File: config.mk
export PLATFORM = asap7
export DESIGN_NAME = fft_iter_addr_gen_but4
export DESIGN_NICKNAME = d
export VERILOG_FILES = /design/src/rtl/fft_but4_pkg.sv /design/src/rtl/fft_but4_addr_map.sv /design/src/rtl/fft_iter_addr_gen_but4.sv
export SDC_FILE = /design/constraint.sdc
export NUM_CORES = 1
export LEC_CHECK = 0
export BUFFER_PORTS_ARGS = -buffer_cell BUFx2_ASAP7_75t_R
export CAP_MARGIN = 20
export CELL_PAD_IN_SITES_DETAIL_PLACEMENT = 0
export CELL_PAD_IN_SITES_GLOBAL_PLACEMENT = 1
export CORE_ASPECT_RATIO = 1.1
export CORE_MARGIN = 1
export CORE_UTILIZATION = 34
export CORNER = TC
export DETAILED_ROUTE_END_ITERATION = 12
export PLACE_DENSITY_LB_ADDON = 0.1
export SYNTH_ARGS = -nofsm -noshare
export SYNTH_HDL_FRONTEND = slang
export SYNTH_SLANG_ARGS = --single-unit
File: constraint.sdc
# times in ps, capacitances in fF
create_clock -name CLK -period 280 [get_ports CLK]
set_input_delay 14 -clock CLK [delete_from_list [all_inputs] [get_ports CLK]]
set_output_delay 14 -clock CLK [all_outputs]
set_load 0.5 [all_outputs]
File: src/rtl/fft_but4_pkg.sv
// Shared definitions for the radix-4 iterative FFT address generators.
//   calc_n / calc_aw / calc_bw / calc_sw : size and width derivations from STAGES
//   stage_span                           : log2 of the butterfly span at stage s
//   TW_ROM_DEPTH                         : twiddle ROM depth for the default size
//   state_t                              : run/idle state of the generator
package fft_but4_pkg;

    // Transform size N = 4^stages.
    function automatic int unsigned calc_n(input int unsigned stages);
        return 32'd1 << (2 * stages);
    endfunction

    // Data / twiddle address width, log2(N).
    function automatic int unsigned calc_aw(input int unsigned stages);
        return 2 * stages;
    endfunction

    // Butterfly index width, log2(N/4).
    function automatic int unsigned calc_bw(input int unsigned stages);
        return 2 * stages - 2;
    endfunction

    // Smallest stage-counter width that can hold stages-1.
    function automatic int unsigned calc_sw(input int unsigned stages);
        for (int unsigned w = 1; w < 32; w++) begin
            if ((32'd1 << w) >= stages) return w;
        end
        return 32;
    endfunction

    // Shift amount giving span = 4^(stages-1-s); out-of-range stages map to 0.
    function automatic int unsigned stage_span(input int unsigned stages,
                                               input int unsigned s);
        if (s < stages) return 2 * (stages - 1 - s);
        return 0;
    endfunction

    localparam int unsigned DEFAULT_STAGES = 3;
    localparam int unsigned TW_ROM_DEPTH   = calc_n(DEFAULT_STAGES);

    typedef enum logic {
        ST_IDLE = 1'b0,
        ST_RUN  = 1'b1
    } state_t;

endpackage

File: src/rtl/fft_but4_addr_map.sv
// Combinational radix-4 DIF address map for butterfly b of stage s.
//   b, s             : butterfly index and stage
//   RD_ADDR0..3      : in-place data addresses base + k*span
//   TW_ADDR1..3      : twiddle indices k * j * 4^s
// span = 4^(STAGES-1-s), j = b mod span, base = 4*span*(b/span) + j,
// all formed with shifts and masks.
module fft_but4_addr_map
    import fft_but4_pkg::*;
#(
    parameter int unsigned STAGES = 3,
    parameter int unsigned AW     = calc_aw(STAGES),
    parameter int unsigned BW     = calc_bw(STAGES),
    parameter int unsigned SW     = 2
) (
    input  logic [BW-1:0] b,
    input  logic [SW-1:0] s,
    output logic [AW-1:0] RD_ADDR0,
    output logic [AW-1:0] RD_ADDR1,
    output logic [AW-1:0] RD_ADDR2,
    output logic [AW-1:0] RD_ADDR3,
    output logic [AW-1:0] TW_ADDR1,
    output logic [AW-1:0] TW_ADDR2,
    output logic [AW-1:0] TW_ADDR3
);

    int unsigned   sh;
    int unsigned   tsh;
    logic [AW-1:0] b_ext;
    logic [AW-1:0] span;
    logic [AW-1:0] j;
    logic [AW-1:0] base;
    logic [AW-1:0] jt;

    always_comb begin
        sh    = stage_span(STAGES, 32'(s));
        tsh   = 2 * 32'(s);
        b_ext = AW'(b);
        span  = AW'(1) << sh;
        j     = b_ext & (span - AW'(1));
        // group index b>>sh lands at 4*span*g, i.e. shifted up by sh+2
        base  = ((b_ext >> sh) << (sh + 2)) | j;
        RD_ADDR0 = base;
        RD_ADDR1 = base + span;
        RD_ADDR2 = base + (span << 1);
        RD_ADDR3 = base + span + (span << 1);
        // j*4^s < N/4, so 3*j*4^s never wraps
        jt       = j << tsh;
        TW_ADDR1 = jt;
        TW_ADDR2 = jt << 1;
        TW_ADDR3 = jt + (jt << 1);
    end

endmodule

File: src/rtl/fft_iter_addr_gen_but4.sv
// Butterfly address generator for the iterative radix-4 DIF FFT.
//   CLK, RST        : clock, synchronous active-high reset
//   EN              : clock enable, all state holds when low
//   START           : begin a new transform (restarts if already busy)
//   BUT_STROB       : capture current read addresses as write addresses
//   ADDR_EN         : advance to the next butterfly
//   RD_ADDR0..3     : read addresses of the current butterfly
//   WR_ADDR0..3     : write addresses of the butterfly being written
//   TW_ADDR1..3     : twiddle ROM indices for legs 1..3
//   FIRST_STAGE, LAST_STAGE, BUSY, DONE : status flags
module fft_iter_addr_gen_but4
    import fft_but4_pkg::*;
#(
    parameter int unsigned STAGES = 3,
    parameter int unsigned AW     = calc_aw(STAGES),
    parameter int unsigned BW     = calc_bw(STAGES),
    parameter int unsigned SW     = 2
) (
    input  logic          CLK,
    input  logic          RST,
    input  logic          EN,
    input  logic          START,
    input  logic          BUT_STROB,
    input  logic          ADDR_EN,
    output logic [AW-1:0] RD_ADDR0,
    output logic [AW-1:0] RD_ADDR1,
    output logic [AW-1:0] RD_ADDR2,
    output logic [AW-1:0] RD_ADDR3,
    output logic [AW-1:0] WR_ADDR0,
    output logic [AW-1:0] WR_ADDR1,
    output logic [AW-1:0] WR_ADDR2,
    output logic [AW-1:0] WR_ADDR3,
    output logic [AW-1:0] TW_ADDR1,
    output logic [AW-1:0] TW_ADDR2,
    output logic [AW-1:0] TW_ADDR3,
    output logic          FIRST_STAGE,
    output logic          LAST_STAGE,
    output logic          BUSY,
    output logic          DONE
);

    localparam logic [SW-1:0] LAST_S = SW'(STAGES - 1);

    state_t        state_q, state_d;
    logic [BW-1:0] b_q, b_d;
    logic [SW-1:0] s_q, s_d;
    logic          done_q, done_d;

    // Addresses depend only on the registered counters.
    fft_but4_addr_map #(
        .STAGES(STAGES),
        .AW    (AW),
        .BW    (BW),
        .SW    (SW)
    ) u_map (
        .b       (b_q),
        .s       (s_q),
        .RD_ADDR0(RD_ADDR0),
        .RD_ADDR1(RD_ADDR1),
        .RD_ADDR2(RD_ADDR2),
        .RD_ADDR3(RD_ADDR3),
        .TW_ADDR1(TW_ADDR1),
        .TW_ADDR2(TW_ADDR2),
        .TW_ADDR3(TW_ADDR3)
    );

    always_comb begin
        state_d = state_q;
        b_d     = b_q;
        s_d     = s_q;
        done_d  = 1'b0;
        if (START) begin
            state_d = ST_RUN;
            b_d     = '0;
            s_d     = '0;
        end else if (ADDR_EN && (state_q == ST_RUN)) begin
            if (b_q != '1) begin
                b_d = b_q + BW'(1);
            end else if (s_q != LAST_S) begin
                b_d = '0;
                s_d = s_q + SW'(1);
            end else begin
                b_d     = '0;
                s_d     = '0;
                state_d = ST_IDLE;
                done_d  = 1'b1;
            end
        end
    end

    always_ff @(posedge CLK) begin
        if (RST) begin
            state_q <= ST_IDLE;
            b_q     <= '0;
            s_q     <= '0;
            done_q  <= 1'b0;
        end else if (EN) begin
            state_q <= state_d;
            b_q     <= b_d;
            s_q     <= s_d;
            done_q  <= done_d;
        end
    end

    // Captured on the same edge ADDR_EN advances b, so the write phase keeps
    // the old butterfly's addresses while the read side moves on.
    always_ff @(posedge CLK) begin
        if (RST) begin
            WR_ADDR0 <= '0;
            WR_ADDR1 <= '0;
            WR_ADDR2 <= '0;
            WR_ADDR3 <= '0;
        end else if (EN && BUT_STROB) begin
            WR_ADDR0 <= RD_ADDR0;
            WR_ADDR1 <= RD_ADDR1;
            WR_ADDR2 <= RD_ADDR2;
            WR_ADDR3 <= RD_ADDR3;
        end
    end

    assign BUSY        = (state_q == ST_RUN);
    assign DONE        = done_q;
    assign FIRST_STAGE = BUSY && (s_q == '0);
    assign LAST_STAGE  = BUSY && (s_q == LAST_S);

endmodule

## Word-level counts from Yosys, hierarchy flattened

Cells that the tools add are included.

- Logic and storage cells: 56
- Flip-flop bits (word level): 32
- Bits of input ports: 6

- Reduce and logical (&&, ||, !) cells: 9
- Bitwise operators: 2
- Mux-type cells: 18
- Eq/ne operators: 5
- Add/sub/neg operators: 9
- Magnitude comparators: 1
- Shift-type cells: 4

Operators by type and width:

| kind | count |
|---|---|
| $mux W32 | 2 |
| $add A32 B2 Y32 const B | 1 |
| $shl A1 B32 Y6 const A | 1 |
| $shl A6 B32 Y6 | 1 |
| $shr A4 B32 Y6 | 1 |
| $add A6 B6 Y6 | 4 |
| $mux W4 | 3 |
| $mux W1 | 9 |
| $mux W2 | 4 |
| $and A4 B6 Y6 | 1 |
| $ne A2 B2 Y1 const B | 3 |
| $or A6 B6 Y6 | 1 |
| $shl A6 B3 Y6 | 1 |
| $sub A6 B1 Y6 const B | 1 |
| $add A4 B1 Y4 const B | 1 |
| $logic_and A1 B1 Y1 | 4 |
| $ne A4 B4 Y1 const B | 1 |
| $reduce_and A4 Y1 | 1 |
| $reduce_and A3 Y1 | 1 |
| $sub A2 B2 Y3 const A | 1 |
| $add A2 B1 Y2 const B | 1 |
| $eq A2 B2 Y1 const B | 1 |
| $logic_not A2 Y1 | 1 |
| $lt A2 B2 Y1 const B | 1 |
| other kinds (2) | 2 |

## Logic depth before layout (Yosys ltp)

Gate-level depths: netlist of run 1.

- Depth in word-level cells: 9
- Gate-level depth with buffers: 6
- Depth with buffers taken out: 4

## Cells and area by module

From an unflattened synthesis of run 1, not the netlist that was laid out.

- Cell total of the unflattened synthesis: 248
- Area total of the unflattened synthesis: 27.950 sq um

By module, submodules not included:

| module | times used | cells each | area an instance (sq um) |
|---|---|---|---|
| fft_iter_addr_gen_but4 | 1 | 164 | 20.645 |
| fft_but4_addr_map | 1 | 84 | 7.305 |

## Worst setup path after synthesis of run 1

Ideal clock, no wire load.

- Path type: reg-to-reg
- Start: register b_q[0]
- End: register done_q (netlist: DONE)
- Setup slack: 44.5 ps
- Cell stages (with the launch flop): 6
- Setup time: 17.5 ps
- Arrival: 218.0 ps
- Required time: 262.5 ps
- Cells stage by stage: DFFHQNx1 BUFx4f OR3x1 OR5x1 NOR3x1 AO21x2

- Longest elaborated chain between the ends: 4

RTL lines:

| what | line | text |
|---|---|---|
| start, declared | fft_iter_addr_gen_but4.sv:45 | `logic [BW-1:0] b_q, b_d;` |
| start signal, assigned | fft_iter_addr_gen_but4.sv:94 | `b_q <= '0;` |
| start signal, assigned | fft_iter_addr_gen_but4.sv:99 | `b_q <= b_d;` |
| $ne A4 B4 Y1 | fft_iter_addr_gen_but4.sv:77 | `if (b_q != '1) begin` |
| $mux W1 | fft_iter_addr_gen_but4.sv:77 |  |
| $mux W1 | fft_iter_addr_gen_but4.sv:76 | `end else if (ADDR_EN && (state_q == ST_RUN)) begin` |
| $mux W1 | fft_iter_addr_gen_but4.sv:72 | `if (START) begin` |
| end signal, assigned | fft_iter_addr_gen_but4.sv:101 | `done_q <= done_d;` |
| end, declared | fft_iter_addr_gen_but4.sv:47 | `logic done_q, done_d;` |

No other way between the ends.
A chain may end at the register's enable or synchronous reset.

## Worst setup path after layout of run 1

- Start: register s_q[0]
- End: output TW_ADDR3[3]

- Longest elaborated chain between the ends: 8

RTL lines:

| what | line | text |
|---|---|---|
| start, declared | fft_iter_addr_gen_but4.sv:46 | `logic [SW-1:0] s_q, s_d;` |
| start signal, assigned | fft_iter_addr_gen_but4.sv:95 | `s_q <= '0;` |
| start signal, assigned | fft_iter_addr_gen_but4.sv:100 | `s_q <= s_d;` |
| $sub A2 B2 Y3 or $lt A2 B2 Y1 (tied branches) | fft_but4_pkg.sv:34 | `if (s < stages) return 2 * (stages - 1 - s);` |
| $mux W32 or $mux W1 (tied branches) | fft_but4_pkg.sv:34 |  |
| $mux W32 | fft_but4_pkg.sv:35 | `return 0;` |
| $shl A1 B32 Y6 | fft_but4_addr_map.sv:38 | `span = AW'(1) << sh;` |
| $sub A6 B1 Y6 | fft_but4_addr_map.sv:39 | `j = b_ext & (span - AW'(1));` |
| $and A4 B6 Y6 | fft_but4_addr_map.sv:39 |  |
| $shl A6 B3 Y6 * | fft_but4_addr_map.sv:47 | `jt = j << tsh;` |
| $add A6 B6 Y6 * | fft_but4_addr_map.sv:50 | `TW_ADDR3 = jt + (jt << 1);` |
| end, declared | fft_iter_addr_gen_but4.sv:35 | `output logic [AW-1:0] TW_ADDR3,` |

Every way passes the cells marked *; elsewhere a longest branch is shown, timed or not.

==> results of run 1 <==
## cells in the final DEF (no fill, tap or decap), drive strengths merged
master / count
BUF: 91
INV: 26
DFFHQN: 20
NAND2: 15
AND2: 15
OA211: 12
AO21: 10
OA21: 8
AND3: 7
OR3: 6
NOR2: 4
TIELO: 4
AO31: 3
OR2: 2
XOR2: 2
AOI21: 2
AO221: 1
XNOR2: 1
OAI22: 1
AO32: 1
AND4: 1
OR5: 1
NOR3: 1
AND5: 1
AOI211: 1
## critical path, stage by stage, from the launching register on
cell      delay (ps)
DFFHQNx2          84
AND2x4            29
AND3x1            16
AO221x1           32
XOR2x2            34
BUFx3             16
## per-layer routing
metal  wire length, um  track usage (%)  up-vias
M1                   -                -      664
M2                 166             11.3      853
M3                 232             12.5       98
M4                  35             1.78       49
M5                  42             3.63        0
M6                   0                0        0
M7                   0                0        -
## layout make-up
class	instances	area, um^2
Fill cell	349	31.2
Timing Repair Buffer	88	6.75
Sequential cell	20	5.86
Tap cell	58	1.69
Clock inverter	1	0.0729
Clock buffer	3	0.219
Multi-Input combinational cell	95	10.0
Tie cell	4	0.175
Inverter	25	1.12
## sequential cells by signal, indices dropped and copies added, names as in the netlist
signal	count
WR_ADDR0	5
DONE	1
WR_ADDR2	4
b_q	4
s_q	2
BUSY	1
WR_ADDR1	3
## report_power, final
part / total, mW / switching, mW / internal [mW]
sequential: 0.0894 / 0.00169 / 0.0877
combinational: 0.0271 / 0.0128 / 0.0143
clock: 0.0414 / 0.0287 / 0.0126
## stage by stage
stage / cell area, um^2 / power [mW] / hold slack [ps] / setup TNS, ps / worst slack (ps)
floorplan: 20.3 / 0.112 / 8.71 / 0 / 44.5
global placement: 24.5 / 0.120 / 37.9 / 0 / 43.5
detailed placement: 24.5 / 0.120 / 37.6 / 0 / 37.3
CTS: 25.3 / 0.159 / 2.79 / 0 / 0.868
global route: 25.9 / 0.163 / 3.23 / -1.04 / -1.04
finish: 25.9 / 0.158 / 3.98 / 0 / 7.22
## path summary, 6_finish.rpt
kind | startpoint | to | slack, ps | depth (start not counted)
setup / recovery | s_q[0] | TW_ADDR3[3] | 7 | 5
setup reg to reg | b_q[1] | s_q[1] | 16 | 6
hold / removal | ADDR_EN | b_q[1] | 4 | 4
hold reg to reg | BUSY | BUSY | 65 | 1
## repair_timing
| action | CTS | global route |
|---|---|---|
| setup endpoints to repair | 4 | 3 |
| resized for setup | 4 | 7 |
| setup buffers | 2 | 5 |
| pin swaps | 0 | 3 |
| endpoints found under the hold margin | 2 | 0 |
| hold buffers | 3 | 0 |
## kinds of logic after synthesis
logic type	share of synthesized area [%]
AOI/OAI and AO/OA	23.1
buffers and inverters	21.6
other	0.217
and+or+nand+nor	23.7
DFF	28.9
xor gates and xnor gates	2.39
==> metrics.csv, run 1 <==
metric;value;unit
outcome;completed;
initial_core_util;35.3;%
clk_pin_slew_worst_paths;37;ps
finalSetupViolCount;0;
fin_crit;273;ps
drive_above_1_share;60.6;%
startpoint_type;register;
firstDrtPassIters;3;
final_hold_viol_count;0;
ys_types;28;
wl_per_cell;1.62;um
routed_wl;476;um
hold_path_class;in2reg;
cap_viol_max_count;0;
diodes;0;
coreArea;57.1;um^2
grt_start_max_net_pins;22;
max_freq;3670;MHz
cp-end-kind;output port;
slew-limit-headroom;60.2;%
cts_tree;done;
yosysSeqAreaShare;28.9;%
ctsLongestPathBuffers;2;
yosysTopAreaCell;DFFHQNx1;
worst-setup-path-type;reg2out;
synth_flop_cell;DFFHQNx1;
dieArea;94.1;um^2
place_congestion;0.487;
nets;243;
netlist_top_cells_area;DFFHQNx1 29%, BUFx2 15%, OA211x2 6.9%;
syn_inst;185;
cts_buffers;3;
numPortBuffers;71;
grt_use_total;5.99;%
synth_area;20.2;um^2
peakVddDrop;0.00171;V
dieWidth;9.34;um
tightest_slew;127;ps
post-route-period-util;97.4;%
layout.cells.non_filler;294;
fin_util;45.4;%
syn_area_per_cell;0.109;um^2
cts_max_level;1;
drt_iter0_markers;41;
fp-row-count;29;
ant_nets;0;
power_leakage;29.0;nW
grt_pass1_wl;721;um
fin_skew;4.43;ps
via_per_inst;5.66;
powerDensity;6090;mW/mm^2
path_max_fanout;7;
async_reset_ff_share;0;%
report.final.slew_viol_count;0;
critPathArrivalTime;259;ps
vias;1664;
worstPathRequired;266;ps
area_delta_synth_final;28.7;%
yosysMostFrequentCell;BUFx2;
overflow;0;
clkSinkCount;20;
placedCellCount;280;
io_pins;76;
die_h;10.1;um
synthTopCellsByCount;42 x BUFx2, 25 x INVx1, 20 x DFFHQNx1;
drc;0;
dpl.hpwl;383;um
yosys_warnings;1;
synth_top_area_share;28.9;%
clockRootBuffer;BUFx2;
ys_ff_latch;20;
first_global_vias;1598;
clk_latency;48;ps
Power figures use the tool's default switching activity.
==> run 2, diff against run 1 <==
--- a/config.mk
+++ b/config.mk
@@ -13,4 +13,5 @@
 export CORE_MARGIN = 1
-export CORE_UTILIZATION = 34
+export CORE_UTILIZATION = 35
 export CORNER = TC
+export CTS_BUF_LIST = BUFx8_ASAP7_75t_R
 export DETAILED_ROUTE_END_ITERATION = 12
==> constraint.sdc (replaced) <==
# times in ps, capacitances in fF
create_clock -name CLK -period 280 [get_ports CLK]
set_input_delay 84 -clock CLK [delete_from_list [all_inputs] [get_ports CLK]]
set_output_delay 84 -clock CLK [all_outputs]
set_load 0.5 [all_outputs]
==> run 2 against run 1 <==
Compared with the run above: the flow now finishes with violations (negative setup slack); largest power group unchanged; final cell count rose by 4.8%; critical endpoint is now TW_ADDR3[2]; clock skew fell by 2.9 ps; non-clock buffer count rose by 14.
==> metrics.csv, run 2 (synthesis results as in run 1) <==
metric;value;unit;change
outcome;finished with violations;;
violations;negative setup slack;;
cts_buffers;3;;unchanged
finalSetupViolCount;40;;+40
fin_skew;1.49;ps;-2.93 ps
critical_path.slowest_cell;DFFHQNx1;;
slew-limit-headroom;84.3;%;+24 points
drive_above_1_share;64.4;%;+3.8 points
overflow;0;;unchanged
largest_register_ffs;5;;unchanged
powerDensity;6750;mW/mm^2;+11%
hold_path_class;in2reg;;
rsz0062_at_grt;yes;;
mostFrequentLayoutCells;46 x BUFx2, 46 x BUFx3, 23 x INVx1;;
drc;0;;unchanged
startpoint_type;register;;
cpPeakStageDelay;67;ps;-17 ps
cts_tree;done;;
first_global_vias;1715;;+7.3%
path_cells;INVx2 > OA21x2 > OA21x2 > XNOR2x2 > BUFx3;;
via_per_inst;5.52;;-2.5%
fp-row-count;29;;unchanged
wl_m3;234;um;+0.86%
wl_per_cell;1.53;um;-5.5%
firstDrtPassIters;2;;-1
routed_wl;471;um;-1.1%
fin_crit;324;ps;+51.0 ps
grt_start_max_net_pins;17;;-23%
nFillCells;329;;-5.7%
initial_core_util;35.8;%;+0.53 points
drt_iter0_markers;26;;-37%
report.final.slew_viol_count;0;;unchanged
coreArea;56.2;um^2;-1.5%
critPathArrivalTime;240;ps;-19 ps
clk_pin_slew_worst_paths;16;ps;-21 ps
cp_top_family;flip-flops;;
ctsLongestPathBuffers;2;;unchanged
ant_nets;0;;unchanged
worstPathRequired;196;ps;-70 ps
timing.final.ws_setup;-43.7;ps;-51.0 ps
cap_viol_max_count;0;;unchanged
postLayoutCellArea;28.9;um^2;+11%
vias;1699;;+2.1%
fin_setup_tns;-1025;ps;-1025 ps
wl_m2;165;um;-0.60%
worst-setup-path-type;reg2out;;
grt_pass1_wl;751;um;+4.2%
io_pins;76;;unchanged
dpl-instance-area;25.9;um^2;+5.9%
peakVddDrop;0.00290;V;+70%
clkSinkCount;20;;unchanged
dieArea;91.9;um^2;-2.3%
dpl.hpwl;383;um;-0.10%
largestRegisters;WR_ADDR0 (5), WR_ADDR2 (4), b_q (4);;
area_delta_synth_final;43.3;%;
max_freq;3090;MHz;-16%
nets;257;;+5.8%
holdBufCountCts;0;;-3
grt_use_total;6.26;%;+0.27 points
route.m4.wl;37;um;+5.7%
final_hold_viol_count;0;;unchanged
diodes;0;;unchanged
critPathBufInv;2;;+1
critical_path.most_common_cell;OA21x2;;
top_register;WR_ADDR0;;
post-route-period-util;116;%;+18 points
clk_latency;45;ps;-4 ps
total_power;0.195;mW;+23%
clockRootBuffer;BUFx8;;
cp-end-kind;output port;;
die_h;9.96;um;-1.2%
dieWidth;9.23;um;-1.1%
power_leakage;36.7;nW;+26%
numPortBuffers;71;;unchanged
cts_max_level;1;;unchanged
path_max_fanout;4;;-3
tightest_slew;50.1;ps;-77.2 ps
place_congestion;0.498;;+2.3%
run 2: cell count changes in the layout (fill, tap and decap cells not counted), moves of 3 or more:
cell,delta
BUFx3,+33
BUFx2,-30
BUFx6f,+7
BUFx8,+4
NAND2x1,-3
NAND2x2,+3
run 2: final timing paths:
| kind | startpoint | end | slack, ps | cells after the start |
|---|---|---|---|---|
| setup / recovery | b_q[0] | TW_ADDR3[2] | -44 | 5 |
| hold / removal | RST | b_q[1] | 59 | 2 |
| setup reg to reg | b_q[0] | s_q[1] | 10 | 5 |
| hold reg to reg | BUSY | BUSY | 66 | 1 |
run 2: layer usage:
metal  vias up  global-route usage (%)  share of wire (%)
M7           -                       0                  0
M4          48                    2.25                7.9
M2         850                    11.7                 35
M1         692                       -                  -
M5           0                    2.89                7.0
M6           0                       0                  0
M3         109                    13.4                 50
run 2: area by class of cell:
class,count,area [um^2],share of cell area (%)
Clock buffer,4,0.700,2.42
Inverter,25,1.14,3.94
Multi-Input combinational cell,95,10.4,35.9
Sequential cell,20,5.85,20.2
Tap cell,58,1.69,5.86
Tie cell,4,0.175,0.606
Timing Repair Buffer,102,8.95,31.0
run 2: metrics by stage:
| step | utilization (%) | std cells | setup WS, ps | hold WS (ps) |
|---|---|---|---|---|
| 6_report | 51.4 | 308 | -43.7 | 58.9 |
| 5_1_grt | 51.4 | 308 | -48.6 | 59.4 |
| 4_1_cts | 50.2 | 307 | -44.0 | 58.5 |
| 3_5_place_dp | 46.1 | 295 | -2.78 | 66.0 |
| 3_3_place_gp | 46.1 | 295 | 0.557 | 65.7 |
| 2_1_floorplan | - | 188 | 3.80 | 61.5 |
run 2: what timing repair did:
item | CTS | global route
gates resized for setup | 37 | 14
setup endpoints to repair | 32 | 40
cloned | 1 | 0
setup buffers | 9 | 3
pin swaps | 9 | 10
run 2: where the power goes:
group | leakage (nW) | total (mW) | switching, mW | internal, mW
Sequential | 4.51 | 0.0905 | 0.00166 | 0.0888
Clock | 0.955 | 0.0766 | 0.0282 | 0.0484
Combinational | 31.2 | 0.0278 | 0.0128 | 0.0150
==> run 3, diff against run 2 <==
SETUP_SLACK_MARGIN = 20.0   (was unset)
==> run 3 against run 2 <==
Compared with the run above: the flow still finishes with violations (negative setup slack); non-clock buffer count rose by 7; fmax down 2.1%; clock skew is 0.47 ps higher; via count grew 2.3%; wire length up 4.5%; critical path depth unchanged; worst setup slack got worse by 6.9 ps; critical endpoint is now TW_ADDR3[3]; highest routed layer unchanged.
==> metrics.csv, run 3 (synthesis results as in run 1) <==
metric;value;unit;change
routed_wl;492;um;+4.5%
outcome;finished with violations;;
dpl.hpwl;390;um;+2.0%
dpl_worst_slack;-5.71;ps;-2.92 ps
grt_use_total;6.37;%;+0.11 points
post-route-period-util;118;%;+2.5 points
max_freq;3020;MHz;-2.1%
slew-limit-headroom;82.5;%;-1.9 points
ctsLongestPathBuffers;2;;unchanged
critPathBufInv;2;;unchanged
swShare;24.4;%;+2.6 points
startpoint_type;register;;
clk_latency;46;ps;about the same
drive_above_1_share;66.9;%;+2.5 points
critPathArrivalTime;247;ps;+7 ps
power_leakage;41.5;nW;+13%
cts_buffers;3;;unchanged
finalSetupViolCount;36;;-10%
dieArea;91.9;um^2;unchanged
vias;1738;;+2.3%
ant_nets;0;;unchanged
final_hold_viol_count;0;;unchanged
cap_viol_max_count;0;;unchanged
dpl-instance-area;26.2;um^2;+1.2%
fin_crit;331;ps;+6.86 ps
critical_path.slowest_cell;DFFHQNx1;;
postLayoutCellArea;30.5;um^2;+5.7%
final_common_cell;BUFx3;;
cp-end-kind;output port;;
total_power;0.190;mW;-2.3%
combPwrFrac;16.0;%;+1.7 points
path_max_fanout;4;;unchanged
rsz0062_at_grt;yes;;
largest_register_ffs;5;;unchanged
peakVddDrop;0.00331;V;+14%
fin_setup_tns;-1053;ps;-27.8 ps
placedCellCount;299;;+1.4%
worst-setup-path-type;reg2out;;
cp_top_family;flip-flops;;
wl_m3;247;um;+5.6%
area_delta_synth_final;51.5;%;
die_h;9.96;um;unchanged
drc;0;;unchanged
hold_path_class;in2reg;;
path_cells;BUFx3 > NOR2x1 > AO221x1 > XOR2x2 > BUFx3;;
cts_tree;done;;
violations;negative setup slack;;
overflow;0;;unchanged
cpPeakStageDelay;68;ps;about the same
first_global_vias;1744;;+1.7%
wl_m2;174;um;+5.5%
dieWidth;9.23;um;unchanged
worstPathRequired;196;ps;about the same
fin_util;54.3;%;+2.9 points
p_clk_share;36.5;%;-2.8 points
via_per_inst;5.52;;about the same
report.final.slew_viol_count;0;;unchanged
layout.cells.non_filler;315;;+2.3%
powerDensity;6240;mW/mm^2;-7.6%
clk_pin_slew_worst_paths;17;ps;+2 ps
top_register;WR_ADDR0;;
holdBufCountCts;0;;unchanged
largestRegisters;WR_ADDR0 (5), WR_ADDR2 (4), b_q (4);;
grt_start_max_net_pins;17;;unchanged
place_congestion;0.500;;+0.44%
coreArea;56.2;um^2;unchanged
route.m4.wl;34;um;-8.1%
clkSinkCount;20;;unchanged
initial_core_util;35.8;%;unchanged
seqPwrFrac;47.5;%;+1.1 points
io_pins;76;;unchanged
critical_path.most_common_cell;BUFx3;;
wl_per_cell;1.56;um;+2.1%
whs;58.0;ps;-0.854 ps
fp-row-count;29;;unchanged
switchingPower;0.0465;mW;+9.2%
cts_max_level;1;;unchanged
firstDrtPassIters;3;;+1
timing.final.ws_setup;-50.6;ps;-6.86 ps
diodes;0;;unchanged
power.internal;0.144;mW;-5.5%
numPortBuffers;71;;unchanged
tightest_slew;56.1;ps;+5.99 ps
mostFrequentLayoutCells;51 x BUFx3, 35 x BUFx2, 23 x BUFx6f;;
clockRootBuffer;BUFx8;;
drt_iter0_markers;20;;-23%
nets;264;;+2.7%
grt_pass1_wl;759;um;+1.1%
fin_skew;1.96;ps;+0.471 ps
run 3: worst register-to-register path: stages, from the launching register on:
cell	delay, ps
DFFHQNx2	81
BUFx6f	31
OR3x1	31
OR5x1	58
NOR3x1	24
AO21x2	24
run 3: routing by layer:
metal | vias up | GRT usage, % | part of all wire, %
M1 | 706 | - | -
M2 | 870 | 12.3 | 35
M3 | 112 | 13.1 | 50
M4 | 50 | 1.90 | 6.9
M5 | 0 | 3.69 | 7.1
M6 | 0 | 0 | 0
M7 | - | 0 | 0
run 3: worst paths after layout:
path                      end   start  depth (start not counted)  slack (ps)
setup / recovery  TW_ADDR3[3]  b_q[1]                          5         -51
hold / removal         b_q[1]     RST                          2          58
setup reg to reg       s_q[1]  b_q[0]                          5          21
hold reg to reg          BUSY    BUSY                          1          67
run 3: power groups by stage:
stage          registers (mW)  logic, mW  clock network, mW
2_1_floorplan          0.0929     0.0198                  0
3_3_place_gp           0.0933     0.0275                  0
3_5_place_dp           0.0933     0.0277                  0
4_1_cts                0.0906     0.0301             0.0691
5_1_grt                0.0906     0.0325             0.0719
6_report               0.0905     0.0305             0.0694
run 3: cell type report:
cell class                      instances  area, um^2
Multi-Input combinational cell         95        10.6
Fill cell                             341        25.7
Timing Repair Buffer                  109        10.4
Tap cell                               58        1.69
Sequential cell                        20        5.86
Inverter                               25        1.21
Clock inverter                          1      0.0729
Tie cell                                4       0.175
Clock buffer                            3       0.525
run 3: repair_timing:
action                     in CTS  in global routing
pin swaps                      14                  6
resized for setup              47                 32
setup endpoints to repair      43                 43
setup buffers                   8                  4
cloned                          0                  0
